## config.mk

```make
export PLATFORM = ihp-sg13g2
export DESIGN_NAME = scarv_soc_periph_xbar
export DESIGN_NICKNAME = d
export VERILOG_FILES = /design/src/rtl/scarv_soc_periph_pkg.sv /design/src/rtl/scarv_soc_periph_txn_fifo.sv /design/src/rtl/scarv_soc_periph_xbar.sv
export SDC_FILE = /design/constraint.sdc
export NUM_CORES = 1
export LEC_CHECK = 0
export BUFFER_PORTS_ARGS = -buffer_cell sg13g2_buf_2
export CORE_MARGIN = 22
export CORE_UTILIZATION = 40
export DETAILED_ROUTE_END_ITERATION = 8
export HOLD_SLACK_MARGIN = 0.02
export PLACE_DENSITY_LB_ADDON = 0.1
export SETUP_SLACK_MARGIN = 0.15
export SLEW_MARGIN = 30
export SYNTH_ARGS = -nofsm -noshare
export SYNTH_HDL_FRONTEND = slang
export SYNTH_SLANG_ARGS = --single-unit
export TNS_END_PERCENT = 20
```

## constraint.sdc

```tcl
create_clock -name g_clk -period 1.5 [get_ports g_clk]
set_input_delay 0.3 -clock g_clk [delete_from_list [all_inputs] [get_ports g_clk]]
set_output_delay 0.3 -clock g_clk [all_outputs]
set_load 0.01 [all_outputs]
```

## src/rtl/scarv_soc_periph_pkg.sv

```systemverilog
// Shared constants and types for the peripheral request router.
package scarv_soc_periph_pkg;

  localparam int unsigned PERIPH_SLOT_LSB  = 12;
  localparam int unsigned PERIPH_SLOT_BITS = 4;
  localparam int unsigned PERIPH_WIN_LSB   = 16;
  localparam int unsigned PERIPH_ID_W      = PERIPH_SLOT_BITS + 1;

  // Widest possible transaction id: slot index plus the local-error code.
  typedef logic [PERIPH_ID_W-1:0] periph_id_t;

  // The local-error id sits one past the last device slot.
  function automatic periph_id_t periph_local_err(input int unsigned ndev);
    return PERIPH_ID_W'(ndev);
  endfunction

endpackage

```

## src/rtl/scarv_soc_periph_txn_fifo.sv

```systemverilog
// In-order tracker of outstanding transaction ids; caller never pushes when full or pops when empty.
module scarv_soc_periph_txn_fifo #(
  parameter int unsigned DEPTH = 4,
  parameter int unsigned W     = 3
) (
  input  logic         g_clk,
  input  logic         g_reset,
  input  logic         push,
  input  logic [W-1:0] push_id,
  input  logic         pop,
  output logic         full,
  output logic         empty,
  output logic [W-1:0] head
);

  localparam int unsigned PTR_W = (DEPTH > 1) ? $clog2(DEPTH) : 1;
  localparam int unsigned CNT_W = $clog2(DEPTH + 1);

  logic [W-1:0]     mem [DEPTH];
  logic [PTR_W-1:0] wr_ptr;
  logic [PTR_W-1:0] rd_ptr;
  logic [CNT_W-1:0] cnt;

  always_ff @(posedge g_clk) begin
    if (push) mem[wr_ptr] <= push_id;
  end

  // Power-of-two depth lets the pointers wrap naturally.
  always_ff @(posedge g_clk) begin
    if (g_reset) begin
      wr_ptr <= '0;
      rd_ptr <= '0;
      cnt    <= '0;
    end else begin
      if (push) wr_ptr <= wr_ptr + 1'b1;
      if (pop)  rd_ptr <= rd_ptr + 1'b1;
      case ({push, pop})
        2'b10:   cnt <= cnt + 1'b1;
        2'b01:   cnt <= cnt - 1'b1;
        default: cnt <= cnt;
      endcase
    end
  end

  assign full  = (cnt == CNT_W'(DEPTH));
  assign empty = (cnt == '0);
  assign head  = mem[rd_ptr];

endmodule

```

## src/rtl/scarv_soc_periph_xbar.sv

```systemverilog
// Routes one requestor onto NDEV 4KB device slots, tracking in-order responses with local errors and timeouts.
module scarv_soc_periph_xbar
  import scarv_soc_periph_pkg::*;
#(
  parameter int unsigned NDEV        = 4,
  parameter logic [31:0] BASE        = 32'h1000_0000,
  parameter int unsigned OUTSTANDING = 4,
  parameter int unsigned TIMEOUT     = 1024
) (
  input  logic                 g_clk,
  input  logic                 g_reset,
  input  logic                 m_req,
  output logic                 m_gnt,
  input  logic                 m_wen,
  input  logic [3:0]           m_strb,
  input  logic [31:0]          m_addr,
  input  logic [31:0]          m_wdata,
  output logic                 m_recv,
  input  logic                 m_ack,
  output logic                 m_error,
  output logic [31:0]          m_rdata,
  output logic [NDEV-1:0]      d_req,
  input  logic [NDEV-1:0]      d_gnt,
  output logic                 d_wen,
  output logic [3:0]           d_strb,
  output logic [31:0]          d_addr,
  output logic [31:0]          d_wdata,
  input  logic [NDEV-1:0]      d_recv,
  output logic [NDEV-1:0]      d_ack,
  input  logic [NDEV-1:0]      d_error,
  input  logic [32*NDEV-1:0]   d_rdata,
  output logic                 timeout_evt
);

  localparam int unsigned ID_W  = $clog2(NDEV + 1);
  localparam int unsigned CNT_W = $clog2(OUTSTANDING + 1);
  localparam int unsigned TMR_W = (TIMEOUT > 0) ? $clog2(TIMEOUT + 1) : 1;
  localparam logic [ID_W-1:0] LOCAL_ERR = ID_W'(periph_local_err(NDEV));

  logic [PERIPH_SLOT_BITS-1:0] sel;
  logic                        hit;
  logic                        push, pop, full, empty;
  logic [ID_W-1:0]             push_id, head;
  logic                        head_dev, tmo_hit, tmo_fire;
  logic [TMR_W-1:0]            tcnt;
  logic [CNT_W-1:0]            orphan [NDEV];
  logic [NDEV-1:0]             orphan_inc, orphan_dec;

  assign d_wen   = m_wen;
  assign d_strb  = m_strb;
  assign d_addr  = m_addr;
  assign d_wdata = m_wdata;

  assign sel = m_addr[PERIPH_SLOT_LSB +: PERIPH_SLOT_BITS];
  assign hit = (m_addr[31:PERIPH_WIN_LSB] == BASE[31:PERIPH_WIN_LSB]) && (32'(sel) < NDEV);

  // Request path: zero-latency decode; misses are accepted locally.
  always_comb begin
    d_req   = '0;
    m_gnt   = 1'b0;
    push_id = LOCAL_ERR;
    if (!g_reset && !full) begin
      if (hit) begin
        push_id = ID_W'(sel);
        for (int unsigned i = 0; i < NDEV; i++) begin
          if (sel == PERIPH_SLOT_BITS'(i)) begin
            d_req[i] = m_req;
            m_gnt    = d_gnt[i];
          end
        end
      end else begin
        m_gnt = 1'b1;
      end
    end
  end

  assign push = m_req & m_gnt;

  scarv_soc_periph_txn_fifo #(
    .DEPTH (OUTSTANDING),
    .W     (ID_W)
  ) u_fifo (
    .g_clk   (g_clk),
    .g_reset (g_reset),
    .push    (push),
    .push_id (push_id),
    .pop     (pop),
    .full    (full),
    .empty   (empty),
    .head    (head)
  );

  assign head_dev = !empty && (head != LOCAL_ERR);
  assign tmo_hit  = (TIMEOUT != 0) && (tcnt == TMR_W'(TIMEOUT));

  // Response path: head routing, orphan draining, and timeout substitution.
  always_comb begin
    m_recv     = 1'b0;
    m_error    = 1'b0;
    m_rdata    = '0;
    d_ack      = '0;
    orphan_inc = '0;
    orphan_dec = '0;
    tmo_fire   = 1'b0;
    if (!g_reset) begin
      for (int unsigned i = 0; i < NDEV; i++) begin
        if ((orphan[i] != '0) && d_recv[i]) begin
          d_ack[i]      = 1'b1;
          orphan_dec[i] = 1'b1;
        end
      end
      if (!empty && (head == LOCAL_ERR)) begin
        m_recv  = 1'b1;
        m_error = 1'b1;
      end else if (!empty) begin
        for (int unsigned i = 0; i < NDEV; i++) begin
          if (head == ID_W'(i)) begin
            if (orphan[i] == '0) begin
              d_ack[i] = m_ack;
              if (d_recv[i]) begin
                m_recv  = 1'b1;
                m_error = d_error[i];
                m_rdata = d_rdata[32*i +: 32];
              end
            end
            // A real response arriving on the timeout cycle takes priority.
            if (tmo_hit && !m_recv) begin
              m_recv        = 1'b1;
              m_error       = 1'b1;
              tmo_fire      = 1'b1;
              orphan_inc[i] = m_ack;
            end
          end
        end
      end
    end
  end

  assign pop         = m_recv & m_ack;
  assign timeout_evt = tmo_fire & m_ack;

  always_ff @(posedge g_clk) begin
    if (g_reset) begin
      tcnt <= '0;
    end else if ((TIMEOUT == 0) || !head_dev || pop) begin
      tcnt <= '0;
    end else if (!tmo_hit) begin
      tcnt <= tcnt + 1'b1;
    end
  end

  // Outstanding abandoned responses per device, saturating at the tracker depth.
  always_ff @(posedge g_clk) begin
    for (int unsigned i = 0; i < NDEV; i++) begin
      if (g_reset) begin
        orphan[i] <= '0;
      end else begin
        case ({orphan_inc[i], orphan_dec[i]})
          2'b10:   if (orphan[i] != CNT_W'(OUTSTANDING)) orphan[i] <= orphan[i] + 1'b1;
          2'b01:   orphan[i] <= orphan[i] - 1'b1;
          default: orphan[i] <= orphan[i];
        endcase
      end
    end
  end

endmodule

```

==> results of run 1 <==
==> placed cells by master, fill, tap and decap left out, types with 9 or more instances in the layout <==
master | synthesis | layout
buf_1 | 95 | 84
xnor2_1 | 13 | 13
nand4_1 | 13 | 13
o21ai_1 | 18 | 18
dfrbpq_1 | 44 | 43
a21oi_1 | 50 | 16
nor3_1 | 15 | 11
inv_1 | 16 | 19
nor2_2 | 1 | 9
nor2_1 | 54 | 46
nand3_1 | 17 | 17
nand2_1 | 24 | 22
buf_4 | 7 | 13
mux2_1 | 18 | 18
tiehi | 1 | 44
buf_8 | 2 | 16
buf_2 | 8 | 247
a21oi_2 | 0 | 34
a22oi_1 | 69 | 69
==> routing by layer <==
metal,routed length (um),GRT usage [%],share of wire (%)
Metal2,12400,25.7,51
Metal3,11000,16.4,45
Metal4,1090,0.190,4.5
Metal5,0,0,0
==> timing repair <==
action                                  in CTS  in global routing
resized for setup                           23                  9
endpoints found under the setup margin      74                 85
pin swaps                                   37                 20
setup buffers                                6                  1
==> sequential cells by signal, indices dropped and copies added, names as in the netlist, named ones only <==
signal,count
u_fifo.mem,12
orphan,12
u_fifo.wr_ptr,2
u_fifo.cnt,3
u_fifo.rd_ptr,2
tcnt,11
==> worst max-delay path: cells and delay by family, from the launching register on <==
family                 cells  cell delay, ns
buffers and inverters      4            0.41
and+or+nand+nor            2            0.27
muxes                      1            0.24
DFF                        1            0.21
AOI/OAI and AO/OA          2            0.17
==> layout make-up <==
class	instances	share of cell area (%)
clock buffer	12	1.48
clock inverter	4	0.211
inverter	16	0.896
multi-input combinational	362	40.1
sequential	44	20.9
tie	44	3.09
timing repair buffer	352	33.4
==> how the worst max path moves through the flow <==
stage / cells past startpoint / end / slack (ns)
2_1_floorplan: 8 / u_fifo.cnt[2] / 0.05
3_3_place_gp: 9 / m_rdata[23] / -0.11
3_5_place_dp: 8 / u_fifo.cnt[1] / -0.17
4_1_cts: 9 / m_rdata[22] / -0.35
5_1_grt: 9 / m_rdata[22] / -0.44
6_report: 9 / m_rdata[24] / -0.33
==> kinds of logic (layout without fill, tap and decap cells) <==
family / count (synthesis) / in the layout / synth area share (%)
multiplexers: 22 / 22 / 6.83
buffers and inverters: 128 / 384 / 14.2
AO/OA/AOI/OAI: 142 / 142 / 20.4
other: 1 / 44 / 0.104
AND/OR/NAND/NOR: 178 / 178 / 23.5
XOR/XNOR: 20 / 20 / 4.14
flip-flops: 44 / 44 / 30.7
==> where the power goes <==
part           switching, mW  internal (mW)
combinational          0.434          0.413
sequential            0.0541           1.70
clock                  0.272          0.251
total                  0.760           2.36
==> metrics by stage <==
| stage | cell area, um^2 | power (mW) | hold WS, ns | worst slack, ns | cells |
|---|---|---|---|---|---|
| final | 10300 | 3.12 | 0.242 | -0.334 | 834 |
| after CTS | 10200 | 3.13 | 0.221 | -0.345 | 833 |
| after detailed placement | 9910 | 2.59 | 0.316 | -0.172 | 811 |
| after global placement | 9910 | 2.58 | 0.313 | -0.109 | 811 |
| after floorplan | 7590 | 2.25 | 0.287 | 0.0493 | 578 |
| after global routing | 10300 | 3.26 | 0.231 | -0.438 | 834 |
==> run metrics, run 1 <==
Fin Setup TNS -12.32 ns; # diodes 0; Critical Path Source Type flip-flop; worst-margin pin slew 0.273 ns; fin crit share 122%; H-tree levels 3; area share of the largest cell type after synthesis 30.7%; Reg clk slew, reported paths 0.05 ns; most frequent cells after synthesis buf_1, a22oi_1, nor2_1; I/O Buffers 227; Root Buffer buf_4; nets@finish 1042; effective utilization at floorplan 41.3%; synthesized instance count 535; via/cell ratio 5.75; synthesized area 7010 um^2; critical path fanouts, max 8; clock sinks 44; share of layout cells above drive strength 1 41.0%; minimum clock period 1.83 ns; register-to-register setup slack -0.13 ns; most common cell in the netlist buf_1; top cells by area, synth dfrbpq_1, a22oi_1, buf_1; Core ar. 17000 um^2; Die Height 176 um; Multi-input gate area 4140 um^2; Yosys warning count 1; Synth Flop Type dfrbpq_1; clock skew 0.00579 ns; DP HPWL 21500 um; first-pass GRT wire length 35900 um; final core utilization 60.9%; crit path kind flip-flop to primary output; PwrDens 302 nW/um^2; Worst Hold Endpoint u_fifo.wr_ptr[1]; f_max 545 MHz; WL final 24500 um; largest net degree at the start of global routing 9; grt ovf 0; sequential cell area 2160 um^2; Final Max Tran Viols 0; Tap Count 0; io pins 326; Num CTS Buffers 9; Final WS setup -0.334 ns; Worst Hold Class primary input to flip-flop; critical path, cell by cell mux4_1 -> buf_2 -> nand3_1 -> nor2_2 -> buf_8 -> buf_8 -> a22oi_1 -> a21oi_2 -> buf_2; CP max stage delay 0.24 ns; area leader, netlist dfrbpq_1; wire per inst 29.4 um; initial antenna violation count 0; Die X 176 um; FF+latch count, synth 44; Layout area overhead 47.3%; vias in the first global route 4888; FP Rows 34; register area share after synthesis 30.7%; clock buffer depth 2; DIE AREA 31100 um^2; Antenna Nets Post-Route 0; maximum VDD drop 4.88 mV; Mapped Avg Cell Area 13.1 um^2; Worst Hold Depth 2; Worst R2R End u_fifo.cnt[2]; vias 4797; Cell variety after synth 35; detailed-route DRC error count 0; failing checks negative setup slack; initial drt markers 244; worst skew pair latency 0.23 ns; fillcell total 980; max-fanout violation count 0; Pleak 472 nW; setup violators final 63; RePlAce Congestion 0.652; max_cap viols 0; FF-to-FF path depth 9; router iterations before antenna repair 4; status finished with violations; Worst path slowest cell mux4_1; crit path DAT 1.53 ns; crit end category primary output; RSZ-0062 raised after global routing true; Hold Buf Count CTS 0; Slew HR 89.1%; Final Hold Fails 0; Tot GR Track Use 10.3%; Req. time, crit path 1.20 ns; HP Start g_reset; CTS tree done
No activity file was read; power rests on OpenSTA's default activity.
==> run 2: changes to the inputs <==
CORE_MARGIN = unset   (was 22)
==> run 2 against run 1 <==
  * The run still ends with negative setup slack unresolved
  * Clock power decreased by 5.5%
  * Global-route usage increased by 0.48 points
  * Largest power group unchanged
  * Critical endpoint is now m_rdata[31]
  * Die area decreased by 9.9%
  * Largest cell class unchanged
  * Register-to-register slack got worse by 0.06 ns
  * Non-clock buffer count increased by 17
==> run metrics, run 2 (synthesis gave the netlist of run 1 again) <==
# diodes 0 (unchanged); fin crit share 121% (-1.6 points); worst skew pair latency 0.22 ns (about the same); Num CTS Buffers 9 (unchanged); Final WS setup -0.310 ns (+0.0240 ns); Worst R2R End u_fifo.cnt[2]; detailed-route DRC error count 0 (unchanged); Die Height 167 um (-5.1%); dpl cell area 9920 um^2 (+0.13%); f_max 552 MHz (+1.3%); crit path DAT 1.51 ns (-0.02 ns); wire per inst 27.0 um (-7.9%); initial antenna violation count 0 (unchanged); Req. time, crit path 1.20 ns (about the same); router iterations before antenna repair 5 (+1); Final Hold Fails 0 (unchanged); Root Buffer buf_4; CTS tree done; io pins 326 (unchanged); critical path fanouts, max 8 (unchanged); H-tree levels 3 (unchanged); Logic pwr share 28.1% (+1.0 points); PwrDens 294 nW/um^2 (-2.8%); nets@finish 1059 (+1.6%); first-pass GRT wire length 34900 um (-2.7%); DP HPWL 19900 um (-7.6%); Tot GR Track Use 10.8% (+0.48 points); RSZ-0062 raised after global routing true; Pleak 468 nW (-0.65%); most frequent cells in the layout buf_2, buf_1, a22oi_1; most common cell after layout, fill and taps aside buf_2; Hold Buf Count CTS 0 (unchanged); clock sinks 44 (unchanged); Worst Hold Class primary input to flip-flop; Worst Hold Depth 3 (+1); Tap Count 0 (unchanged); Layout area overhead 51.3%; register-to-register setup slack -0.19 ns (-0.06 ns); clock skew 0.00586 ns (+0.0000787 ns); failing checks negative setup slack; share of layout cells above drive strength 1 40.9% (-0.087 points); I/O Buffers 227 (unchanged); Fin Setup TNS -12.85 ns (-0.529 ns); register share of total power 56.0% (about the same); crit path kind flip-flop to primary output; Largest regs orphan (12), u_fifo.mem (12), tcnt (11); FF-to-FF path depth 10 (+1); status finished with violations; WHS 0.321 ns (+0.0789 ns); WL final 22900 um (-6.4%); non-filler cells, final 848 (+1.7%); RePlAce Congestion 0.642 (-1.6%); Final Max Tran Viols 0 (unchanged); HP Start g_reset; vias 4883 (+1.8%); Design Power 3.12 mW (-0.18%); max_cap viols 0 (unchanged); effective utilization at floorplan 41.3% (unchanged); worst-margin pin slew 0.283 ns (+0.0102 ns); vias in the first global route 4996 (+2.2%); Die X 167 um (-5.1%); DP Cell Count 813 (+0.25%); clock share of power 15.9% (-0.9 points); Net Sw Frac 24.1% (-0.22 points); grt ovf 0 (unchanged); max-fanout violation count 0 (unchanged); pre-CTS setup slack -0.140 ns (+0.0313 ns); Reg clk slew, reported paths 0.05 ns (about the same); Design Area, Final 10600 um^2 (+2.7%); minimum clock period 1.81 ns (-0.0240 ns); DIE AREA 28000 um^2 (-9.9%); Slew HR 88.7% (-0.41 points); crit end category primary output; maximum VDD drop 4.56 mV (-6.5%); Switch Pwr 0.752 mW (-1.1%); FP Rows 34 (unchanged); clock buffer depth 2 (unchanged); Critical Path Source Type flip-flop; setup violators final 60 (-4.8%); P_int 2.36 mW (+0.11%); Worst Hold Endpoint u_fifo.wr_ptr[0]; Antenna Nets Post-Route 0 (unchanged); Core ar. 17000 um^2 (unchanged); final core utilization 62.5% (+1.6 points); via/cell ratio 5.76 (+0.11%); initial drt markers 236 (-3.3%); largest net degree at the start of global routing 9 (unchanged)
-- run 2: critical path: stages, from the launching register on --
cell and delay, ns:
dfrbpq_2 0.23, mux4_1 0.31, nor3_2 0.11, nor2b_2 0.18, buf_8 0.11, buf_8 0.08, a22oi_1 0.08, a21oi_2 0.09
buf_2 0.10
-- run 2: power groups by stage --
stage | logic [mW] | registers [mW] | clock network, mW
after global placement | 0.812 | 1.77 | 0
after global routing | 0.952 | 1.75 | 0.552
after CTS | 0.853 | 1.75 | 0.511
final | 0.877 | 1.75 | 0.495
after floorplan | 0.495 | 1.75 | 0
after detailed placement | 0.824 | 1.77 | 0
-- run 2: final cells by class --
type | instances | area (um^2)
fillers | 946 | 6350
multi-input cells | 362 | 4140
repair buffers | 369 | 3750
flip-flops and latches | 44 | 2160
tie cells | 44 | 319
clock buffers | 9 | 131
inverters | 16 | 88.9
clock inverters | 4 | 21.8
-- run 2: worst max-delay path by stage --
stage	start	to	slack, ns	depth (start not counted)
3_5_place_dp	m_addr[30]	d_req[1]	-0.14	9
5_1_grt	flip-flop	m_rdata[11]	-0.42	9
3_3_place_gp	m_addr[30]	u_fifo.cnt[2]	-0.11	8
2_1_floorplan	flip-flop	u_fifo.cnt[2]	0.05	8
4_1_cts	flip-flop	m_rdata[3]	-0.32	8
6_report	flip-flop	m_rdata[31]	-0.31	8
-- run 2: what timing repair did --
action	in CTS	in global routing
setup buffers	15	7
endpoints found under the setup margin	79	87
pin swaps	45	47
gates resized for setup	27	20
-- run 2: per-layer routing --
| metal | part of all wire, % | up-vias | routed length (um) | track usage (%) |
|---|---|---|---|---|
| Metal1 | - | 2468 | - | - |
| Metal2 | 53 | 2249 | 12100 | 27.1 |
| Metal3 | 43 | 166 | 9950 | 17.0 |
| Metal4 | 3.8 | 0 | 868 | 0.276 |
| Metal5 | 0 | - | 0 | 0 |
==> run 3: changes to the inputs <==
REMOVE_ABC_BUFFERS = 1   (was unset)
==> run 3 against run 2 <==
  * The run still ends with negative setup slack unresolved
  * Non-clock buffer count decreased by 14
  * Via count increased by 0.82%
  * Final cell count decreased by 1.7%
  * Worst setup slack got worse by 0.025 ns
  * Total power decreased by 0.14%
  * Worst hold slack improved by 0.013 ns
  * Clock skew about the same
  * Register-to-register slack improved by 0.04 ns
  * Cell area decreased by 2.8%
  * Global-route usage increased by 0.67 points
  * Die area unchanged
==> run metrics, run 3 (synthesis gave the netlist of run 1 again) <==
I/O Buffers 227 (unchanged); share of layout cells above drive strength 1 38.8% (-2.1 points); via/cell ratio 5.90 (+2.5%); setup violators final 63 (+5.0%); # diodes 0 (unchanged); PwrDens 302 nW/um^2 (+2.7%); failing checks negative setup slack; Final Hold Fails 0 (unchanged); Pleak 479 nW (+2.3%); Critical Path Source Type flip-flop; fin crit share 122% (+1.7 points); max-fanout violation count 0 (unchanged); initial drt markers 325 (+38%); critical path fanouts, max 8 (unchanged); router iterations before antenna repair 4 (-1); sequential cell area 2160 um^2 (unchanged); DIE AREA 28000 um^2 (unchanged); effective utilization at floorplan 41.3% (unchanged); Antenna Nets Post-Route 0 (unchanged); fillcell total 954 (+0.85%); Reg clk slew, reported paths 0.05 ns (about the same); Multi-input gate area 4020 um^2 (-3.0%); Req. time, crit path 1.20 ns (about the same); initial antenna violation count 0 (unchanged); H-tree levels 3 (unchanged); vias 4923 (+0.82%); clock skew 0.00591 ns (+0.0000500 ns); WL final 24700 um (+7.8%); wire per inst 29.6 um (+9.6%); maximum VDD drop 4.41 mV (-3.3%); clock sinks 44 (unchanged); Num CTS Buffers 9 (unchanged); nets@finish 1045 (-1.3%); Tap Count 0 (unchanged); Die Height 167 um (unchanged); io pins 326 (unchanged); f_max 545 MHz (-1.4%); FP Rows 34 (unchanged); grt ovf 0 (unchanged); DP Cell Count 812 (-0.12%); first-pass GRT wire length 35900 um (+3.0%); Largest regs orphan (12), u_fifo.mem (12), tcnt (11); largest net degree at the start of global routing 9 (unchanged); Final WS setup -0.336 ns (-0.0254 ns); RSZ-0062 raised after global routing true; worst-margin pin slew 0.314 ns (+0.0307 ns); Root Buffer buf_4; status finished with violations; DP HPWL 21100 um (+6.0%); most frequent cells in the layout buf_2, buf_1, a22oi_1; crit path kind flip-flop to primary output; worst skew pair latency 0.23 ns (about the same); Layout area overhead 47.1%; most common cell after layout, fill and taps aside buf_2; RePlAce Congestion 0.629 (-2.1%); Die X 167 um (unchanged); clock buffer depth 2 (unchanged); Tot GR Track Use 11.5% (+0.67 points); CTS tree done; Hold Buf Count CTS 0 (unchanged); Final Max Tran Viols 0 (unchanged); detailed-route DRC error count 0 (unchanged); Design Power 3.11 mW (-0.14%); crit end category primary output; vias in the first global route 4974 (-0.44%); max_cap viols 0 (unchanged); Core ar. 17000 um^2 (unchanged); Worst Hold Class flip-flop to flip-flop; non-filler cells, final 834 (-1.7%); Slew HR 87.5% (-1.2 points); minimum clock period 1.84 ns (+0.0254 ns); crit path DAT 1.54 ns (+0.03 ns)
==> run 3: changes by cell type in the layout (fill, tap and decap cells not counted), moves of 2 or more <==
cell / previous run / this run
a21oi_1: 16 / 41
a21oi_2: 34 / 9
nor2_1: 48 / 46
buf_1: 91 / 78
nor2_2: 7 / 9
buf_16: 6 / 4
==> run 3: worst paths after layout <==
kind	slack (ns)	start	to	depth (start not counted)
worst max register to register	-0.15	flip-flop	u_fifo.cnt[2]	9
worst min-delay path	0.33	tcnt[10]	tcnt[10]	2
worst min register to register	0.33	tcnt[10]	tcnt[10]	2
worst max-delay path	-0.34	flip-flop	m_rdata[23]	9
==> run 3: power breakdown <==
group	internal, mW	switching, mW
logic	0.455	0.411
registers	1.70	0.0473
clock network	0.229	0.272
==> run 3: layout make-up <==
cell class              count  area share, %
clock buffers               9           1.27
clock inverters             4          0.211
inverters                  16          0.897
multi-input cells         362           38.9
flip-flops and latches     44           20.9
tie cells                  44           3.09
repair buffers            355           34.7
==> run 3: worst max-delay path, cell delays in order (launching register included) <==
cell and delay [ns]:
dfrbpq_2 0.21, mux4_1 0.26, buf_2 0.10, nand3_1 0.11, nor2_2 0.14, buf_8 0.13, buf_2 0.09, a22oi_1 0.07
a21oi_1 0.09, buf_2 0.11
==> run 3: metrics by stage <==
stage                     setup TNS (ns)  utilization, %  hold slack (ns)  worst slack, ns  area, um^2
final                             -12.37            60.8            0.334           -0.336       10300
after global routing              -20.64            60.8            0.350           -0.461       10300
after CTS                         -11.89            59.8            0.341           -0.318       10100
after detailed placement           -8.90            57.0            0.325           -0.214        9680
after global placement             -5.15            57.0            0.318           -0.147        9680
after floorplan                   -19.96               -            0.290           -0.705        6410
==> run 3: per-layer routing <==
metal | GRT usage (%) | wire, um | vias to the layer above
Metal5 | 1.93 | 1110 | -
Metal4 | 0.0975 | 1020 | 26
Metal2 | 24.9 | 10800 | 2265
Metal3 | 19.2 | 11800 | 194
Metal1 | - | - | 2438
==> run 3: what timing repair did <==
action,4_1_cts,5_1_grt
endpoints found under the setup margin,80,86
setup buffers,7,2
gates resized for setup,34,27
pin swaps,45,25
